**src/rtl/addatone_pkg.sv**
```systemverilog
// Shared constants, state encoding, reset values and helpers for the ADC control register block.
package addatone_pkg;

  localparam int unsigned DIV_BIT_DEF       = 11;
  localparam logic [7:0]  MAX_HARMONICS_DEF = 8'd100;
  localparam int unsigned SYNC_STAGES_DEF   = 2;
  localparam int unsigned WORD_W            = 16;
  localparam int unsigned NUM_WORDS         = 7;

  typedef enum logic [1:0] {
    ST_IDLE    = 2'd0,
    ST_CAPTURE = 2'd1,
    ST_CLAMP   = 2'd2,
    ST_PENDING = 2'd3
  } state_e;

  // Width-independent part of the control set; scale fields depend on DIV_BIT.
  typedef struct packed {
    logic [WORD_W-1:0] frequency;
    logic [WORD_W-1:0] freq_offset;
    logic [7:0]        harmonic_count;
  } ctrl_base_t;

  localparam logic [WORD_W-1:0] RST_FREQUENCY      = 16'd90;
  localparam logic [WORD_W-1:0] RST_FREQ_OFFSET    = 16'd0;
  localparam logic [7:0]        RST_HARMONIC_COUNT = 8'd1;

  localparam ctrl_base_t RST_CTRL = '{
    frequency:      RST_FREQUENCY,
    freq_offset:    RST_FREQ_OFFSET,
    harmonic_count: RST_HARMONIC_COUNT
  };

  // Zero harmonics would silence the voice, so it is promoted to one.
  function automatic logic [7:0] clamp_harmonics(input logic [WORD_W-1:0] raw,
                                                 input logic [7:0]        max_h);
    logic [7:0] res;
    if (raw == 16'd0) begin
      res = 8'd1;
    end else if (raw > {8'd0, max_h}) begin
      res = max_h;
    end else begin
      res = raw[7:0];
    end
    return res;
  endfunction

  function automatic logic [WORD_W-1:0] force_nonzero(input logic [WORD_W-1:0] v);
    return (v == 16'd0) ? 16'd1 : v;
  endfunction

  // Quarter-step glide towards the target; snaps when close so it always lands.
  function automatic logic [WORD_W-1:0] smooth_step(input logic [WORD_W-1:0] cur,
                                                    input logic [WORD_W-1:0] tgt);
    logic signed [WORD_W:0] diff;
    logic signed [WORD_W:0] sum;
    logic [WORD_W-1:0]      res;
    diff = $signed({1'b0, tgt}) - $signed({1'b0, cur});
    if ((diff > -17'sd4) && (diff < 17'sd4)) begin
      res = tgt;
    end else begin
      sum = $signed({1'b0, cur}) + (diff >>> 2);
      res = sum[WORD_W-1:0];
    end
    return res;
  endfunction

endpackage

```
**src/rtl/sync_edge_detect.sv**
```systemverilog
// Multi-flop synchroniser followed by a registered rising-edge detector (one-cycle pulse).
module sync_edge_detect #(
  parameter int unsigned SYNC_STAGES = 2
) (
  input  logic i_Clock,
  input  logic i_Reset_n,
  input  logic i_Async,
  output logic o_Pulse
);

  localparam int unsigned VW = SYNC_STAGES + 1;

  logic [SYNC_STAGES-1:0] r_sync;
  logic [VW-1:0]          r_valid;
  logic                   r_prev;
  logic                   r_pulse;
  logic                   w_sync_out;
  logic                   w_rise;

  assign w_sync_out = r_sync[SYNC_STAGES-1];

  // r_valid marks stages holding real samples, so a strobe already high at
  // reset release is seen as a level, never as an edge.
  assign w_rise = r_valid[VW-1] & w_sync_out & ~r_prev;

  always_ff @(posedge i_Clock) begin
    if (!i_Reset_n) begin
      r_sync  <= '0;
      r_valid <= '0;
      r_prev  <= 1'b0;
      r_pulse <= 1'b0;
    end else begin
      r_sync  <= SYNC_STAGES'({r_sync, i_Async});
      r_valid <= VW'({r_valid, 1'b1});
      r_prev  <= w_sync_out;
      r_pulse <= w_rise;
    end
  end

  assign o_Pulse = r_pulse;

endmodule

```
**src/rtl/adc_control_regs.sv**
```systemverilog
// ADC frame capture, clamp and shadow/commit control registers.
// Optional macro FREQ_SMOOTH_EN: glide o_Frequency towards the shadow on each commit.
module adc_control_regs
  import addatone_pkg::*;
#(
  parameter int unsigned DIV_BIT       = DIV_BIT_DEF,
  parameter logic [7:0]  MAX_HARMONICS = MAX_HARMONICS_DEF,
  parameter int unsigned SYNC_STAGES   = SYNC_STAGES_DEF
) (
  input  logic               i_Clock,
  input  logic               i_Reset_n,
  input  logic               i_Data_Received,
  input  logic [WORD_W-1:0]  i_Data0,
  input  logic [WORD_W-1:0]  i_Data1,
  input  logic [WORD_W-1:0]  i_Data2,
  input  logic [WORD_W-1:0]  i_Data3,
  input  logic [WORD_W-1:0]  i_Data4,
  input  logic [WORD_W-1:0]  i_Data5,
  input  logic [WORD_W-1:0]  i_Data6,
  input  logic               i_Commit,
  output logic [WORD_W-1:0]  o_Frequency,
  output logic [WORD_W-1:0]  o_Freq_Offset,
  output logic [DIV_BIT-1:0] o_Harmonic_Scale0,
  output logic [DIV_BIT-1:0] o_Scale_Initial0,
  output logic [DIV_BIT-1:0] o_Harmonic_Scale1,
  output logic [DIV_BIT-1:0] o_Scale_Initial1,
  output logic [7:0]         o_Harmonic_Count,
  output logic               o_Update_Pending,
  output logic               o_Updated
);

  state_e                              r_state;
  logic                                r_held;
  logic [NUM_WORDS-1:0][WORD_W-1:0]    r_cap;

  ctrl_base_t                          r_shadow;
  logic [DIV_BIT-1:0]                  r_sh_hs0;
  logic [DIV_BIT-1:0]                  r_sh_si0;
  logic [DIV_BIT-1:0]                  r_sh_hs1;
  logic [DIV_BIT-1:0]                  r_sh_si1;

  ctrl_base_t                          r_out;
  logic [DIV_BIT-1:0]                  r_hs0;
  logic [DIV_BIT-1:0]                  r_si0;
  logic [DIV_BIT-1:0]                  r_hs1;
  logic [DIV_BIT-1:0]                  r_si1;
  logic                                r_updated;
  logic                                r_pending;

  logic                                w_edge;
  logic                                w_reload;
  logic [WORD_W-1:0]                   w_commit_freq;

  sync_edge_detect #(
    .SYNC_STAGES (SYNC_STAGES)
  ) u_sync_edge_detect (
    .i_Clock   (i_Clock),
    .i_Reset_n (i_Reset_n),
    .i_Async   (i_Data_Received),
    .o_Pulse   (w_edge)
  );

`ifdef FREQ_SMOOTH_EN
  assign w_commit_freq = smooth_step(r_out.frequency, r_shadow.frequency);
`else
  assign w_commit_freq = r_shadow.frequency;
`endif

  // A fresh edge or one that arrived mid-capture both force a recapture.
  assign w_reload = w_edge | r_held;

  // Only the low DIV_BIT bits of the scale words carry information.
  generate
    if (DIV_BIT < WORD_W) begin : g_scale_unused
      logic w_unused_scale_bits;
      assign w_unused_scale_bits = ^{r_cap[1][WORD_W-1:DIV_BIT], r_cap[2][WORD_W-1:DIV_BIT],
                                     r_cap[3][WORD_W-1:DIV_BIT], r_cap[4][WORD_W-1:DIV_BIT]};
    end
  endgenerate

  always_ff @(posedge i_Clock) begin
    if (!i_Reset_n) begin
      r_state   <= ST_IDLE;
      r_held    <= 1'b0;
      r_cap     <= '0;
      r_shadow  <= RST_CTRL;
      r_sh_hs0  <= '0;
      r_sh_si0  <= '0;
      r_sh_hs1  <= '0;
      r_sh_si1  <= '0;
      r_out     <= RST_CTRL;
      r_hs0     <= '0;
      r_si0     <= '0;
      r_hs1     <= '0;
      r_si1     <= '0;
      r_updated <= 1'b0;
      r_pending <= 1'b0;
    end else begin
      r_updated <= 1'b0;
      case (r_state)
        ST_IDLE: begin
          if (w_edge) begin
            r_state <= ST_CAPTURE;
            r_held  <= 1'b0;
          end
        end

        ST_CAPTURE: begin
          r_cap   <= {i_Data6, i_Data5, i_Data4, i_Data3, i_Data2, i_Data1, i_Data0};
          r_state <= ST_CLAMP;
          if (w_edge) begin
            r_held <= 1'b1;
          end
        end

        ST_CLAMP: begin
          r_shadow.frequency      <= force_nonzero(r_cap[0]);
          r_shadow.freq_offset    <= r_cap[5];
          r_shadow.harmonic_count <= clamp_harmonics(r_cap[6], MAX_HARMONICS);
          r_sh_hs0                <= r_cap[1][DIV_BIT-1:0];
          r_sh_si0                <= r_cap[2][DIV_BIT-1:0];
          r_sh_hs1                <= r_cap[3][DIV_BIT-1:0];
          r_sh_si1                <= r_cap[4][DIV_BIT-1:0];
          r_pending               <= 1'b1;
          r_state                 <= ST_PENDING;
          if (w_edge) begin
            r_held <= 1'b1;
          end
        end

        ST_PENDING: begin
          // Commit always uses the shadow as it stands; a coincident edge recaptures afterwards.
          if (i_Commit) begin
            r_out.frequency      <= w_commit_freq;
            r_out.freq_offset    <= r_shadow.freq_offset;
            r_out.harmonic_count <= r_shadow.harmonic_count;
            r_hs0                <= r_sh_hs0;
            r_si0                <= r_sh_si0;
            r_hs1                <= r_sh_hs1;
            r_si1                <= r_sh_si1;
            r_updated            <= 1'b1;
          end
          if (w_reload) begin
            r_state   <= ST_CAPTURE;
            r_held    <= 1'b0;
            r_pending <= 1'b0;
          end else if (i_Commit) begin
            r_state   <= ST_IDLE;
            r_pending <= 1'b0;
          end
        end

        default: begin
          r_state   <= ST_IDLE;
          r_pending <= 1'b0;
        end
      endcase
    end
  end

  assign o_Frequency       = r_out.frequency;
  assign o_Freq_Offset     = r_out.freq_offset;
  assign o_Harmonic_Count  = r_out.harmonic_count;
  assign o_Harmonic_Scale0 = r_hs0;
  assign o_Scale_Initial0  = r_si0;
  assign o_Harmonic_Scale1 = r_hs1;
  assign o_Scale_Initial1  = r_si1;
  assign o_Update_Pending  = r_pending;
  assign o_Updated         = r_updated;

endmodule

```
**config.mk**
```make
export PLATFORM = asap7
export DESIGN_NAME = adc_control_regs
export DESIGN_NICKNAME = d
export VERILOG_FILES = /design/src/rtl/addatone_pkg.sv /design/src/rtl/sync_edge_detect.sv /design/src/rtl/adc_control_regs.sv
export SDC_FILE = /design/constraint.sdc
export NUM_CORES = 1
export LEC_CHECK = 0
export ABC_AREA = 1
export BUFFER_PORTS_ARGS = -buffer_cell BUFx4_ASAP7_75t_R
export CORE_UTILIZATION = 62
export CORNER = WC
export CTS_CLUSTER_DIAMETER = 50
export DETAILED_ROUTE_END_ITERATION = 7
export GPL_TIMING_DRIVEN = 0
export PLACE_DENSITY_LB_ADDON = 0.3
export SLEW_MARGIN = 10
export SYNTH_ARGS = -nofsm -noshare
export SYNTH_HDL_FRONTEND = slang
export SYNTH_SLANG_ARGS = --single-unit
export TNS_END_PERCENT = 50
```
**constraint.sdc**
```tcl
# times in ps, capacitances in fF
create_clock -name i_Clock -period 1070 [get_ports i_Clock]
set_input_delay 214 -clock i_Clock [delete_from_list [all_inputs] [get_ports i_Clock]]
set_output_delay 214 -clock i_Clock [all_outputs]
set_load 0.5 [all_outputs]
```
Yosys cells after proc, flatten, opt, wreduce, memory -nomap -nowiden --
Cells that the tools add are included.
Storage, ports and cells: logic and storage cells 68, input bits 116, register bits 272, output and inout port bits 86
Operators by class: bitwise gates (word level) 4, mux-type cells 16, $lt $le $gt $ge 1, reduce and logical (&&, ||, !) cells 10, equality and inequality tests 7
Operators by type and width (count):
- $logic_not 16->1 | 2
- $gt 16x7->1 const B | 1
- $mux 16 | 1
- $mux 8 | 2
- $pmux 2 s4 | 1
- $reduce_and 2->1 | 4
- $mux 1 | 7
- $mux 2 | 3
- $eq 2x2->1 const B | 2
- $ne 2x1->1 const B | 2
- $ne 3x3->1 const B | 1
- $pmux 1 s3 | 1
- $reduce_and 3->1 | 1
- $and 1x1->1 | 2
- $eq 2x1->1 const B | 1
- $logic_not 2->1 | 1
- $ne 2x2->1 const B | 1
- $pmux 1 s2 | 1
- $reduce_bool 2->1 | 1
- $reduce_or 2->1 | 1
- $not 1->1 | 1
- $or 1x1->1 | 1

Depth between registers and ports, before layout --
Gate-level depths: netlist (run 1).
depth after elaboration 4, gate-level depth with buffers 7, gate-level depth less buffers 7

By module --
A second synthesis (run 1) with hierarchy kept.
Unflattened totals: cells, all modules 1211, area, all modules 165.250 µm²
Modules (own cells, without submodules):
- adc_control_regs | sequential area each 76.691 µm², area an instance 162.232 µm², cells each 1192, times used 1
- sync_edge_detect | sequential area each 2.041 µm², area an instance 3.018 µm², cells each 19, times used 1

Worst setup path after synthesis (run 1) --
Ideal clock, no wire load.
kind input-to-reg, start point input port i_Commit, end point register r_out, in the netlist o_Freq_Offset[0], path buffers 3, setup time 27.3 ps, path slack 640.9 ps, arrival time 401.8 ps, stages on the path 6, data required time 1042.7 ps, cells stage by stage AND3x4 BUFx12f BUFx12f NAND2x1 OA211x2 BUFx3
Between the ends: word-level cells in the longest chain between the ends 1
Ends and longest elaborated chain:
- from (decl) | RTL line adc_control_regs.sv:20 | input logic i_Commit,
- $reduce_and 2->1 (no line)
- to (decl) | RTL line adc_control_regs.sv:42 | ctrl_base_t r_out;
Every way passes these cells. A chain may end at the register's enable or synchronous reset.

Final worst setup path (run 1) --
start point register r_out, in the netlist o_Harmonic_Count[0], end point output port o_Harmonic_Count[0]
RTL lines:
- to (decl) | RTL line adc_control_regs.sv:27 | output logic [7:0] o_Harmonic_Count,
No word-level cell between the ends.

==> results.sh, run 1 <==
export IMPL_tns_ps=0
export IMPL_start_util_pct=63.4
export IMPL_regToRegSetupSlack_ps=659
export IMPL_grt_use_m2_pct=25.5
export IMPL_cts_resized=0
export IMPL_die_h_um=18.2
export IMPL_fin_crit_ps=498
export IMPL_drive_gt1_share_pct=47.3
export IMPL_crit_path_start_kind="flip-flop"
export IMPL_synth_area_leaders="DFFHQNx1, OA211x2, NAND2x1, BUFx2, AOI21x1"
export IMPL_cts_setup_buffers=0
export IMPL_final_cell_area_sq_um=193
export IMPL_ys_flop_type="DFFHQNx1"
export IMPL_areaGrowthSynthToFinish_pct=18.4
export IMPL_io_buffers=180
export IMPL_layout_nets=1537
export IMPL_cts_htree_levels=2
export IMPL_die_w_um=18.2
export IMPL_yosysTopAreaCellShare_pct=48.3
export IMPL_cts_tree="built"
export IMPL_rows=59
export IMPL_fill_cells=1227
export IMPL_clk_latency_ps=134
export IMPL_drt_first_pass_iters=4
export IMPL_timing_rr_end="r_cap[22]$_SDFFE_PN0P_"
export IMPL_finish_utilization_pct=75.0
export IMPL_ys_ff_latch=270
export IMPL_ioPinCount=202
export IMPL_async_flop_share_pct=0
export IMPL_clock_fmax_mhz=2010
export IMPL_min_to="u_sync_edge_detect.r_prev$_SDFF_PN0_"
export IMPL_cts_buffer_depth=3
export IMPL_hold_viol=0
export IMPL_dp_cells=1503
export IMPL_synthCells=1205
export IMPL_grt_usage_pct=11.2
export IMPL_drc=0
export IMPL_run_status="complete, no violations"
export IMPL_clock_skew_ps=8.52
export IMPL_final_cells=1557
export IMPL_worst_pin_slew_ps=111
export IMPL_slew_violations=0
export IMPL_synth_top_area_cell="DFFHQNx1"
export IMPL_r2r_start="r_state[0]$_SDFFE_PN0P_"
export IMPL_drt_wirelength_per_cell_um=1.94
export IMPL_synth_cell_type_count=21
export IMPL_coreArea_sq_um=257
export IMPL_use_m4_pct=3.38
export IMPL_drv_cap=0
export IMPL_routed_wirelength_um=3030
export IMPL_gp_congestion=0.555
export IMPL_ir_drop_mv=1.75
export IMPL_grt_pass1_wl_um=4790
export IMPL_worst_setup_path_end_kind="output pin"
export IMPL_yosysWarnings=1
export IMPL_diodes=0
export IMPL_cp_data_required_time_ps=856
export IMPL_hold_buffers=0
export IMPL_holdCritPathClass="reg2reg"
export IMPL_synth_seq_area_share_pct=48.3
export IMPL_grt_setup_unrepaired="false"
export IMPL_vias=10500
export IMPL_dp_hpwl_um=2260
export IMPL_drt_iter0_drc=212
export IMPL_syn_nets=1321
export IMPL_slew_limit_headroom_pct=65.2
export IMPL_die_area_sq_um=332
export IMPL_p_leak_nw=3120
export IMPL_gr_usage_m3_pct=22.3
export IMPL_cts_buffers_inserted=34
export IMPL_avgSynthCellArea_sq_um=0.135
export IMPL_p_total_mw=0.451
export IMPL_grt_overflow_total=0
export IMPL_cts_sinks=270
export IMPL_crit_fanout=2
export IMPL_worstHoldStart="u_sync_edge_detect.r_sync[1]$_SDFF_PN0_"
export IMPL_setup_violations=0
export IMPL_vias_per_cell=6.73
export IMPL_ant_nets=0
export IMPL_placed_area_sq_um=185
export IMPL_hold_depth=1
export IMPL_p_per_area_nw_per_um2=2340
export IMPL_path_class="reg2out"
export IMPL_period_share_pct=46.6
export IMPL_reg2regPathDepth=6
export IMPL_grt_start_max_net_pins=12
export IMPL_synth_area_sq_um=163
export IMPL_grt_pass1_vias=10100
export IMPL_arrival_ps=284
export IMPL_clk_pin_slew_ps=23
export IMPL_cts_root_buffer="BUFx4"
export IMPL_top_usage_layer="M2"
[worst max path at each step]
| stage | from | to | slack, ps | cells past startpoint |
|---|---|---|---|---|
| after CTS | o_Frequency[3]$_SDFFE_PN1P_ | o_Frequency[3] | 567 | 2 |
| final | o_Harmonic_Count[0]$_SDFFE_PN1P_ | o_Harmonic_Count[0] | 572 | 2 |
| after detailed placement | i_Reset_n | w_commit_freq[13]$_SDFFE_PN0P_ | 574 | 6 |
| after global placement | i_Reset_n | w_commit_freq[13]$_SDFFE_PN0P_ | 574 | 6 |
| after floorplan | i_Commit | o_Freq_Offset[0]$_SDFFE_PN0P_ | 641 | 6 |
| after global routing | o_Frequency[3]$_SDFFE_PN1P_ | o_Frequency[3] | 556 | 2 |
[report_power, final]
group          total (mW)  switching (mW)  internal (mW)
registers           0.241         0.00150          0.239
logic              0.0251         0.00972         0.0131
clock network       0.185          0.0793          0.105
[metal layers]
layer / wire length (um) / share of wire [%]
M6: 0 / 0
M5: 149 / 4.9
M3: 1430 / 47
M4: 301 / 9.9
M2: 1140 / 38
M7: 0 / 0
[worst max-delay path: stages (launching register included)]
cell and delay, ps:
DFFHQNx1 87, INVx1 22, BUFx4 42
[area by class of cell]
class / instances / area, sq um / area share [%]
Tie cell: 1 / 0.0437 / 0.0227
Sequential cell: 270 / 78.7 / 40.8
Inverter: 104 / 4.61 / 2.39
Tap cell: 118 / 3.44 / 1.78
Multi-Input combinational cell: 574 / 58.3 / 30.2
Clock inverter: 1 / 0.321 / 0.166
Timing Repair Buffer: 180 / 18.4 / 9.52
Clock buffer: 53 / 7.80 / 4.04
Buffer: 256 / 21.4 / 11.1
[cell families after synthesis]
kind of cell / Yosys count / share of synthesized area (%)
compound gates: 357 / 23.9
buf+inv: 360 / 16.0
flops: 270 / 48.3
other cells: 1 / 0.0268
simple gates: 217 / 11.8
[cells in the mapped netlist, types with 5 or more instances]
cell	count
DFFHQNx1	270
NAND2x1	184
BUFx2	175
OA211x2	171
INVx1	102
AO21x1	87
AOI21x1	83
BUFx3	65
AND2x2	11
OAI21x1	11
NOR2x1	10
BUFx6f	8
BUFx12f	6
AND3x1	5
AND4x1	5
OA21x2	5
[registers in the layout (all words and copies together), names as in the netlist, 16 cells and up]
signal         count
r_cap             92
r_shadow          23
o_Freq_Offset     16
o_Frequency       16
w_commit_freq     16
[cells in the final DEF, fill, tap and decap left out, drive strengths merged]
master,Yosys,layout
DFFHQN,270,270
TIELO,1,1
OAI21,11,11
AND3,6,6
AND2,11,11
AOI21,83,83
NOR2,10,10
OA211,171,171
CKINVDC,0,1
NAND2,185,185
AND4,5,5
BUF,256,489
AO21,87,87
INV,104,104
OA21,5,5
[through the flow]
step	hold WS (ps)	setup slack [ps]
after floorplan	71.7	641
after global placement	71.9	574
after detailed placement	72.7	574
after CTS	69.3	567
after global routing	71.2	556
final	70.1	572
Power figures use the tool's default switching activity.
==> run 2, diff against run 1 <==
--- a/config.mk
+++ b/config.mk
@@ -7,7 +7,7 @@
 export LEC_CHECK = 0
 export ABC_AREA = 1
 export BUFFER_PORTS_ARGS = -buffer_cell BUFx4_ASAP7_75t_R
-export CORE_UTILIZATION = 62
+export CORE_UTILIZATION = 52
 export CORNER = WC
 export CTS_CLUSTER_DIAMETER = 50
 export DETAILED_ROUTE_END_ITERATION = 7
==> constraint.sdc (replaced) <==
# times in ps, capacitances in fF
create_clock -name i_Clock -period 420 [get_ports i_Clock]
set_input_delay 84 -clock i_Clock [delete_from_list [all_inputs] [get_ports i_Clock]]
set_output_delay 84 -clock i_Clock [all_outputs]
set_load 0.5 [all_outputs]
==> run 2 against run 1 <==
  * Critical path depth increased by 4
  * Utilization decreased by 13 points
  * Via count increased by 0.58%
  * Critical path type is now reg2reg
  * Largest cell class unchanged
  * Largest power group unchanged
==> results.sh, run 2 (synthesis results as in run 1) <==
export IMPL_run_status="complete, no violations"
export IMPL_largest_reg_flops=92
export IMPL_path_common_cell="BUFx2"
export IMPL_pwr_share_clk_pct=41.1
export IMPL_max_flop_register="r_cap"
export IMPL_path_class="reg2reg"
export IMPL_start_util_pct=52.6
export IMPL_die_area_sq_um=388
export IMPL_clk_pin_slew_ps=22
export IMPL_dp_hpwl_um=2280
export IMPL_grt_start_max_net_pins=12
export IMPL_grt_overflow_total=0
export IMPL_clock_skew_ps=8.90
export IMPL_p_leak_nw=3120
export IMPL_crit_fanout=10
export IMPL_cp_data_required_time_ps=531
export IMPL_finish_utilization_pct=62.4
export IMPL_areaGrowthSynthToFinish_pct=18.6
export IMPL_rows=65
export IMPL_fin_crit_ps=404
export IMPL_arrival_ps=515
export IMPL_slew_limit_headroom_pct=65.6
export IMPL_grt_pass1_wl_um=4780
export IMPL_cts_root_buffer="BUFx4"
export IMPL_clk_latency_ps=133
export IMPL_io_buffers=180
export IMPL_worst_pin_slew_ps=110
export IMPL_dp_cells=1515
export IMPL_vias_per_cell=6.70
export IMPL_setup_violations=0
export IMPL_p_seq_share_pct=53.6
export IMPL_ioPinCount=202
export IMPL_vias=10500
export IMPL_grt_setup_unrepaired="false"
export IMPL_crit_chain="INVx3 -> NAND2x2 -> BUFx3 -> BUFx2 -> OA211x2 -> BUFx2"
export IMPL_period_share_pct=96.3
export IMPL_final_cells=1574
export IMPL_p_sw_share_pct=20.1
export IMPL_holdCritPathClass="in2reg"
export IMPL_cts_tree="built"
export IMPL_die_w_um=19.7
export IMPL_diodes=0
export IMPL_final_cell_mix="DFFHQNx1, BUFx2, BUFx4, NAND2x1, OA211x2"
export IMPL_p_total_mw=1.14
export IMPL_regToRegSetupSlack_ps=16
export IMPL_coreArea_sq_um=310
export IMPL_reg_top3="r_cap x92, r_shadow x23"
export IMPL_cts_sinks=270
export IMPL_ant_nets=0
export IMPL_drc=0
export IMPL_cts_buffers_inserted=34
export IMPL_tns_ps=0
export IMPL_crit_buf_inv=4
export IMPL_grt_usage_pct=9.55
export IMPL_drive_gt1_share_pct=47.5
export IMPL_die_h_um=19.7
export IMPL_slowest_stage="DFFHQNx1"
export IMPL_cts_buffer_depth=3
export IMPL_cpPeakStageDelay_ps=108
export IMPL_slew_violations=0
export IMPL_gp_congestion=0.563
export IMPL_internal_power_mw=0.911
export IMPL_power_switching_mw=0.230
export IMPL_crit_path_start_kind="flip-flop"
export IMPL_worst_setup_path_end_kind="flip-flop"
export IMPL_grt_pass1_vias=9760
export IMPL_power_frac_comb_pct=5.3
export IMPL_hold_viol=0
export IMPL_ir_drop_mv=1.88
export IMPL_drt_iter0_drc=160
export IMPL_setup_slack_ps=15.7
export IMPL_drv_cap=0
export IMPL_critPathTopFamily="buffers and inverters"
export IMPL_dp_slack_ps=3.97
export IMPL_cts_htree_levels=2
export IMPL_final_common_cell="DFFHQNx1"
export IMPL_routed_wirelength_um=3070
export IMPL_final_cell_area_sq_um=193
export IMPL_p_per_area_nw_per_um2=5910
export IMPL_drt_wirelength_per_cell_um=1.95
export IMPL_whs_ps=20.4
export IMPL_drt_first_pass_iters=4
export IMPL_clock_fmax_mhz=2470
export IMPL_layout_nets=1540
export IMPL_placed_area_sq_um=185
## run 2: path summary, 6_finish.rpt
| kind | cells past startpoint | startpoint | endpoint |
|---|---|---|---|
| max | 6 | r_state[0]$_SDFFE_PN0P_ | r_cap[87]$_SDFFE_PN0P_ |
| min reg2reg | 1 | u_sync_edge_detect.r_sync[0]$_SDFF_PN0_ | u_sync_edge_detect.r_sync[1]$_SDFF_PN0_ |
| max reg2reg | 6 | r_state[0]$_SDFFE_PN0P_ | r_cap[87]$_SDFFE_PN0P_ |
| min | 3 | i_Data_Received | u_sync_edge_detect.r_sync[0]$_SDFF_PN0_ |
## run 2: cell type report
class	instances	area (sq um)
tap	130	3.79
buffer	256	21.4
multi-input combinational	574	58.3
tie	1	0.0437
timing repair buffer	183	18.6
inverter	104	4.61
clock buffer	56	7.93
sequential	270	78.7
fill	1631	116
## run 2: power by group through the flow
stage | Sequential (mW) | Combinational, mW | Clock [mW]
finish | 0.613 | 0.0608 | 0.470
global route | 0.613 | 0.0637 | 0.496
CTS | 0.613 | 0.0611 | 0.476
detailed placement | 0.633 | 0.0605 | 0
global placement | 0.633 | 0.0604 | 0
floorplan | 0.633 | 0.0352 | 0
## run 2: routing by layer
metal,part of all wire [%],global-route usage (%),wire length (um),vias up
M2,40,22.0,1220,5620
M7,0,0,0,-
M1,-,-,-,4253
M4,9.1,3.00,280,154
M3,46,18.8,1410,519
M6,0,0,0,0
M5,4.9,2.94,150,0
## run 2: worst min-delay path, stage by stage
cell and delay, ps:
BUFx2 23, BUFx4 37, AND2x2 29
## run 2: timing repair
| action | in CTS | in global routing |
|---|---|---|
| hold buffers | 3 | 0 |
| endpoints found under the hold margin | 2 | 0 |
| resized for setup | 0 | 2 |
| setup buffers | 0 | 0 |
| setup endpoints to repair | 0 | 11 |
==> run 3, diff against run 2 <==
--- a/config.mk
+++ b/config.mk
@@ -7,14 +7,17 @@
 export LEC_CHECK = 0
 export ABC_AREA = 1
 export BUFFER_PORTS_ARGS = -buffer_cell BUFx4_ASAP7_75t_R
-export CORE_UTILIZATION = 52
+export CORE_UTILIZATION = 57
 export CORNER = WC
 export CTS_CLUSTER_DIAMETER = 50
+export CTS_CLUSTER_SIZE = 10
 export DETAILED_ROUTE_END_ITERATION = 7
 export GPL_TIMING_DRIVEN = 0
 export PLACE_DENSITY_LB_ADDON = 0.3
 export SLEW_MARGIN = 10
 export SYNTH_ARGS = -nofsm -noshare
 export SYNTH_HDL_FRONTEND = slang
+export SYNTH_HIERARCHICAL = 1
+export SYNTH_MINIMUM_KEEP_SIZE = 0
 export SYNTH_SLANG_ARGS = --single-unit
 export TNS_END_PERCENT = 50
==> constraint.sdc (replaced) <==
# times in ps, capacitances in fF
create_clock -name i_Clock -period 380 [get_ports i_Clock]
set_input_delay 76 -clock i_Clock [delete_from_list [all_inputs] [get_ports i_Clock]]
set_output_delay 76 -clock i_Clock [all_outputs]
set_load 0.5 [all_outputs]
==> run 3 against run 2 <==
  * Maximum frequency rose by 7.8%
  * Sequential power rose by 10%
  * Largest cell class unchanged
  * Die area fell by 6.8%
  * Clock power fell by 13%
  * Final area rose by 0.26%
  * Sequential share of layout area fell by 0.11 points
  * Total power rose by 0.87%
  * Final cell count fell by 1.3%
  * Global-route usage rose by 0.81 points
  * Combinational power rose by 13%
  * Worst hold slack got worse by 5.5 ps
  * Clock-buffer cell count fell by 25
==> results.sh, run 3 <==
export IMPL_die_h_um=19.0
export IMPL_dp_hpwl_um=2330
export IMPL_grt_usage_pct=10.4
export IMPL_yosysTopAreaCellShare_pct=47.6
export IMPL_hold_viol=0
export IMPL_clock_skew_ps=13.3
export IMPL_die_w_um=19.0
export IMPL_worst_pin_slew_ps=90.3
export IMPL_worst_setup_path_end_kind="flip-flop"
export IMPL_cpPeakStageDelay_ps=110
export IMPL_async_flop_share_pct=0
export IMPL_grt_pass1_wl_um=4860
export IMPL_p_sw_share_pct=20.3
export IMPL_run_status="complete, no violations"
export IMPL_synth_cell_type_count=23
export IMPL_pwr_share_clk_pct=35.4
export IMPL_p_seq_share_pct=58.7
export IMPL_vias_per_cell=6.75
export IMPL_vias=10500
export IMPL_grt_start_max_net_pins=15
export IMPL_crit_chain="INVx3 -> AND3x4 -> BUFx12f -> BUFx12f -> NAND2x1 -> OA211x2 -> BUFx3"
export IMPL_rows=62
export IMPL_synthCells=1211
export IMPL_clk_latency_ps=148
export IMPL_final_cells=1554
export IMPL_whs_ps=15.0
export IMPL_path_common_cell="BUFx12f"
export IMPL_setup_slack_ps=4.85
export IMPL_slowest_stage="DFFHQNx1"
export IMPL_syn_nets=1327
export IMPL_areaGrowthSynthToFinish_pct=17.3
export IMPL_p_leak_nw=3220
export IMPL_dp_slack_ps=-45.2
export IMPL_path_class="reg2reg"
export IMPL_cts_tree="built"
export IMPL_cts_buffers_inserted=30
export IMPL_die_area_sq_um=362
export IMPL_crit_buf_inv=4
export IMPL_drc=0
export IMPL_gp_congestion=0.551
export IMPL_power_frac_comb_pct=6.0
export IMPL_final_common_cell="DFFHQNx1"
export IMPL_crit_fanout=10
export IMPL_drv_cap=0
export IMPL_layout_nets=1547
export IMPL_holdCritPathClass="in2reg"
export IMPL_clock_fmax_mhz=2670
export IMPL_synth_top_area_cell="DFFHQNx1"
export IMPL_io_buffers=180
export IMPL_slew_limit_headroom_pct=71.8
export IMPL_setup_violations=0
export IMPL_slew_violations=0
export IMPL_period_share_pct=98.7
export IMPL_cp_data_required_time_ps=514
export IMPL_ant_nets=0
export IMPL_diodes=0
export IMPL_grt_overflow_total=0
export IMPL_crit_path_start_kind="flip-flop"
export IMPL_synthTopCellsByCount="DFFHQNx1, NAND2x1, BUFx2, OA211x2, INVx1"
export IMPL_grt_pass1_vias=9840
export IMPL_drive_gt1_share_pct=47.0
export IMPL_coreArea_sq_um=284
export IMPL_finish_utilization_pct=68.3
export IMPL_synth_seq_area_share_pct=47.6
export IMPL_largest_reg_flops=92
export IMPL_ir_drop_mv=3.09
export IMPL_drt_wirelength_per_cell_um=1.99
export IMPL_final_cell_mix="DFFHQNx1, NAND2x1, BUFx4, OA211x2, BUFx2"
export IMPL_dp_cells=1515
export IMPL_yosysWarnings=33
export IMPL_cts_sinks=270
export IMPL_ioPinCount=202
export IMPL_synth_most_common_cell="DFFHQNx1"
export IMPL_ys_flop_type="DFFHQNx1"
export IMPL_synth_area_sq_um=165
export IMPL_arrival_ps=509
export IMPL_cts_htree_levels=1
export IMPL_avgSynthCellArea_sq_um=0.136
export IMPL_clk_pin_slew_ps=24
export IMPL_p_per_area_nw_per_um2=5950
export IMPL_start_util_pct=58.2
export IMPL_fin_crit_ps=375
export IMPL_ys_ff_latch=270
export IMPL_power_switching_mw=0.234
export IMPL_cts_buffer_depth=3
export IMPL_cts_root_buffer="BUFx4"
export IMPL_internal_power_mw=0.916
export IMPL_reg_top3="r_cap x92, r_shadow x23"
export IMPL_grt_setup_unrepaired="true"
export IMPL_p_total_mw=1.15
export IMPL_drt_first_pass_iters=4
export IMPL_critPathTopFamily="buffers and inverters"
export IMPL_drt_iter0_drc=202
export IMPL_max_flop_register="r_cap"
export IMPL_synth_area_leaders="DFFHQNx1, OA211x2, NAND2x1, BUFx2, AOI21x1"
export IMPL_routed_wirelength_um=3090
[run 3: changes by cell type after synthesis, moves of 2 or more]
cell,before,now
BUFx3,65,42
OA21x2,5,7
BUFx12f,6,12
BUFx6f,8,21
AOI21x1,83,81
NAND2x1,184,188
INVx2,0,2
BUFx2,175,179
[run 3: final timing paths]
path                                              endpoint  cells past startpoint  slack (ps)                                  start
setup / recovery         o_Harmonic_Scale0[8]$_SDFFE_PN0P_                      7           5                r_state[1]$_SDFFE_PN0P_
hold / removal       u_sync_edge_detect/r_valid[0]$_DFF_P_                      3          15                              i_Reset_n
setup reg to reg         o_Harmonic_Scale0[8]$_SDFFE_PN0P_                      7           5                r_state[1]$_SDFFE_PN0P_
hold reg to reg   u_sync_edge_detect/r_valid[1]$_SDFF_PN0_                      1          72  u_sync_edge_detect/r_valid[0]$_DFF_P_
[run 3: through the flow]
stage               TNS, ps  instance area [sq um]
floorplan                 0                    165
global placement      -5481                    187
detailed placement    -6191                    187
CTS                    -137                    193
global route          -28.3                    194
finish                    0                    194
[run 3: power groups by stage]
| stage | sequential [mW] | combinational [mW] | clock, mW |
|---|---|---|---|
| finish | 0.677 | 0.0687 | 0.408 |
| floorplan | 0.699 | 0.0395 | 0 |
| CTS | 0.677 | 0.0685 | 0.412 |
| global placement | 0.700 | 0.0672 | 0 |
| detailed placement | 0.700 | 0.0676 | 0 |
| global route | 0.677 | 0.0719 | 0.434 |
[run 3: kinds of logic (layout without fill, tap and decap cells)]
kind of cell / count (synthesis) / after routing / synth area share (%)
AOI/OAI and AO/OA: 356 / 356 / 23.5
other: 1 / 1 / 0.0265
and+or+nand+nor: 222 / 222 / 12.0
DFF: 270 / 270 / 47.6
buffers and inverters: 362 / 581 / 16.8
[run 3: tightest hold or removal path: cells and delay by family]
kind                   cells  cell delay (ps)
buffers and inverters      3              106
[run 3: final cells by class]
class | count | area (sq um)
inverter | 107 | 4.78
fill | 1440 | 89.9
clock buffer | 31 | 5.21
timing repair buffer | 188 | 19.0
buffer | 255 | 23.8
sequential | 270 | 78.7
tap | 124 | 3.62
multi-input combinational | 578 | 58.7
tie | 1 | 0.0437
[run 3: timing repair]
action                                 CTS  global route
hold buffers                             4             0
resized for setup                        5            36
setup endpoints to repair              245           176
setup buffers                            4             0
pin swaps                                0             0
endpoints found under the hold margin    7             0
[run 3: metal layers]
layer / routed length [um] / vias up / track usage (%)
M7: 0 / - / 0
M1: - / 4247 / -
M6: 0 / 2 / 0
M2: 1220 / 5540 / 24.1
M5: 136 / 2 / 3.09
M3: 1410 / 565 / 20.1
M4: 319 / 140 / 3.48
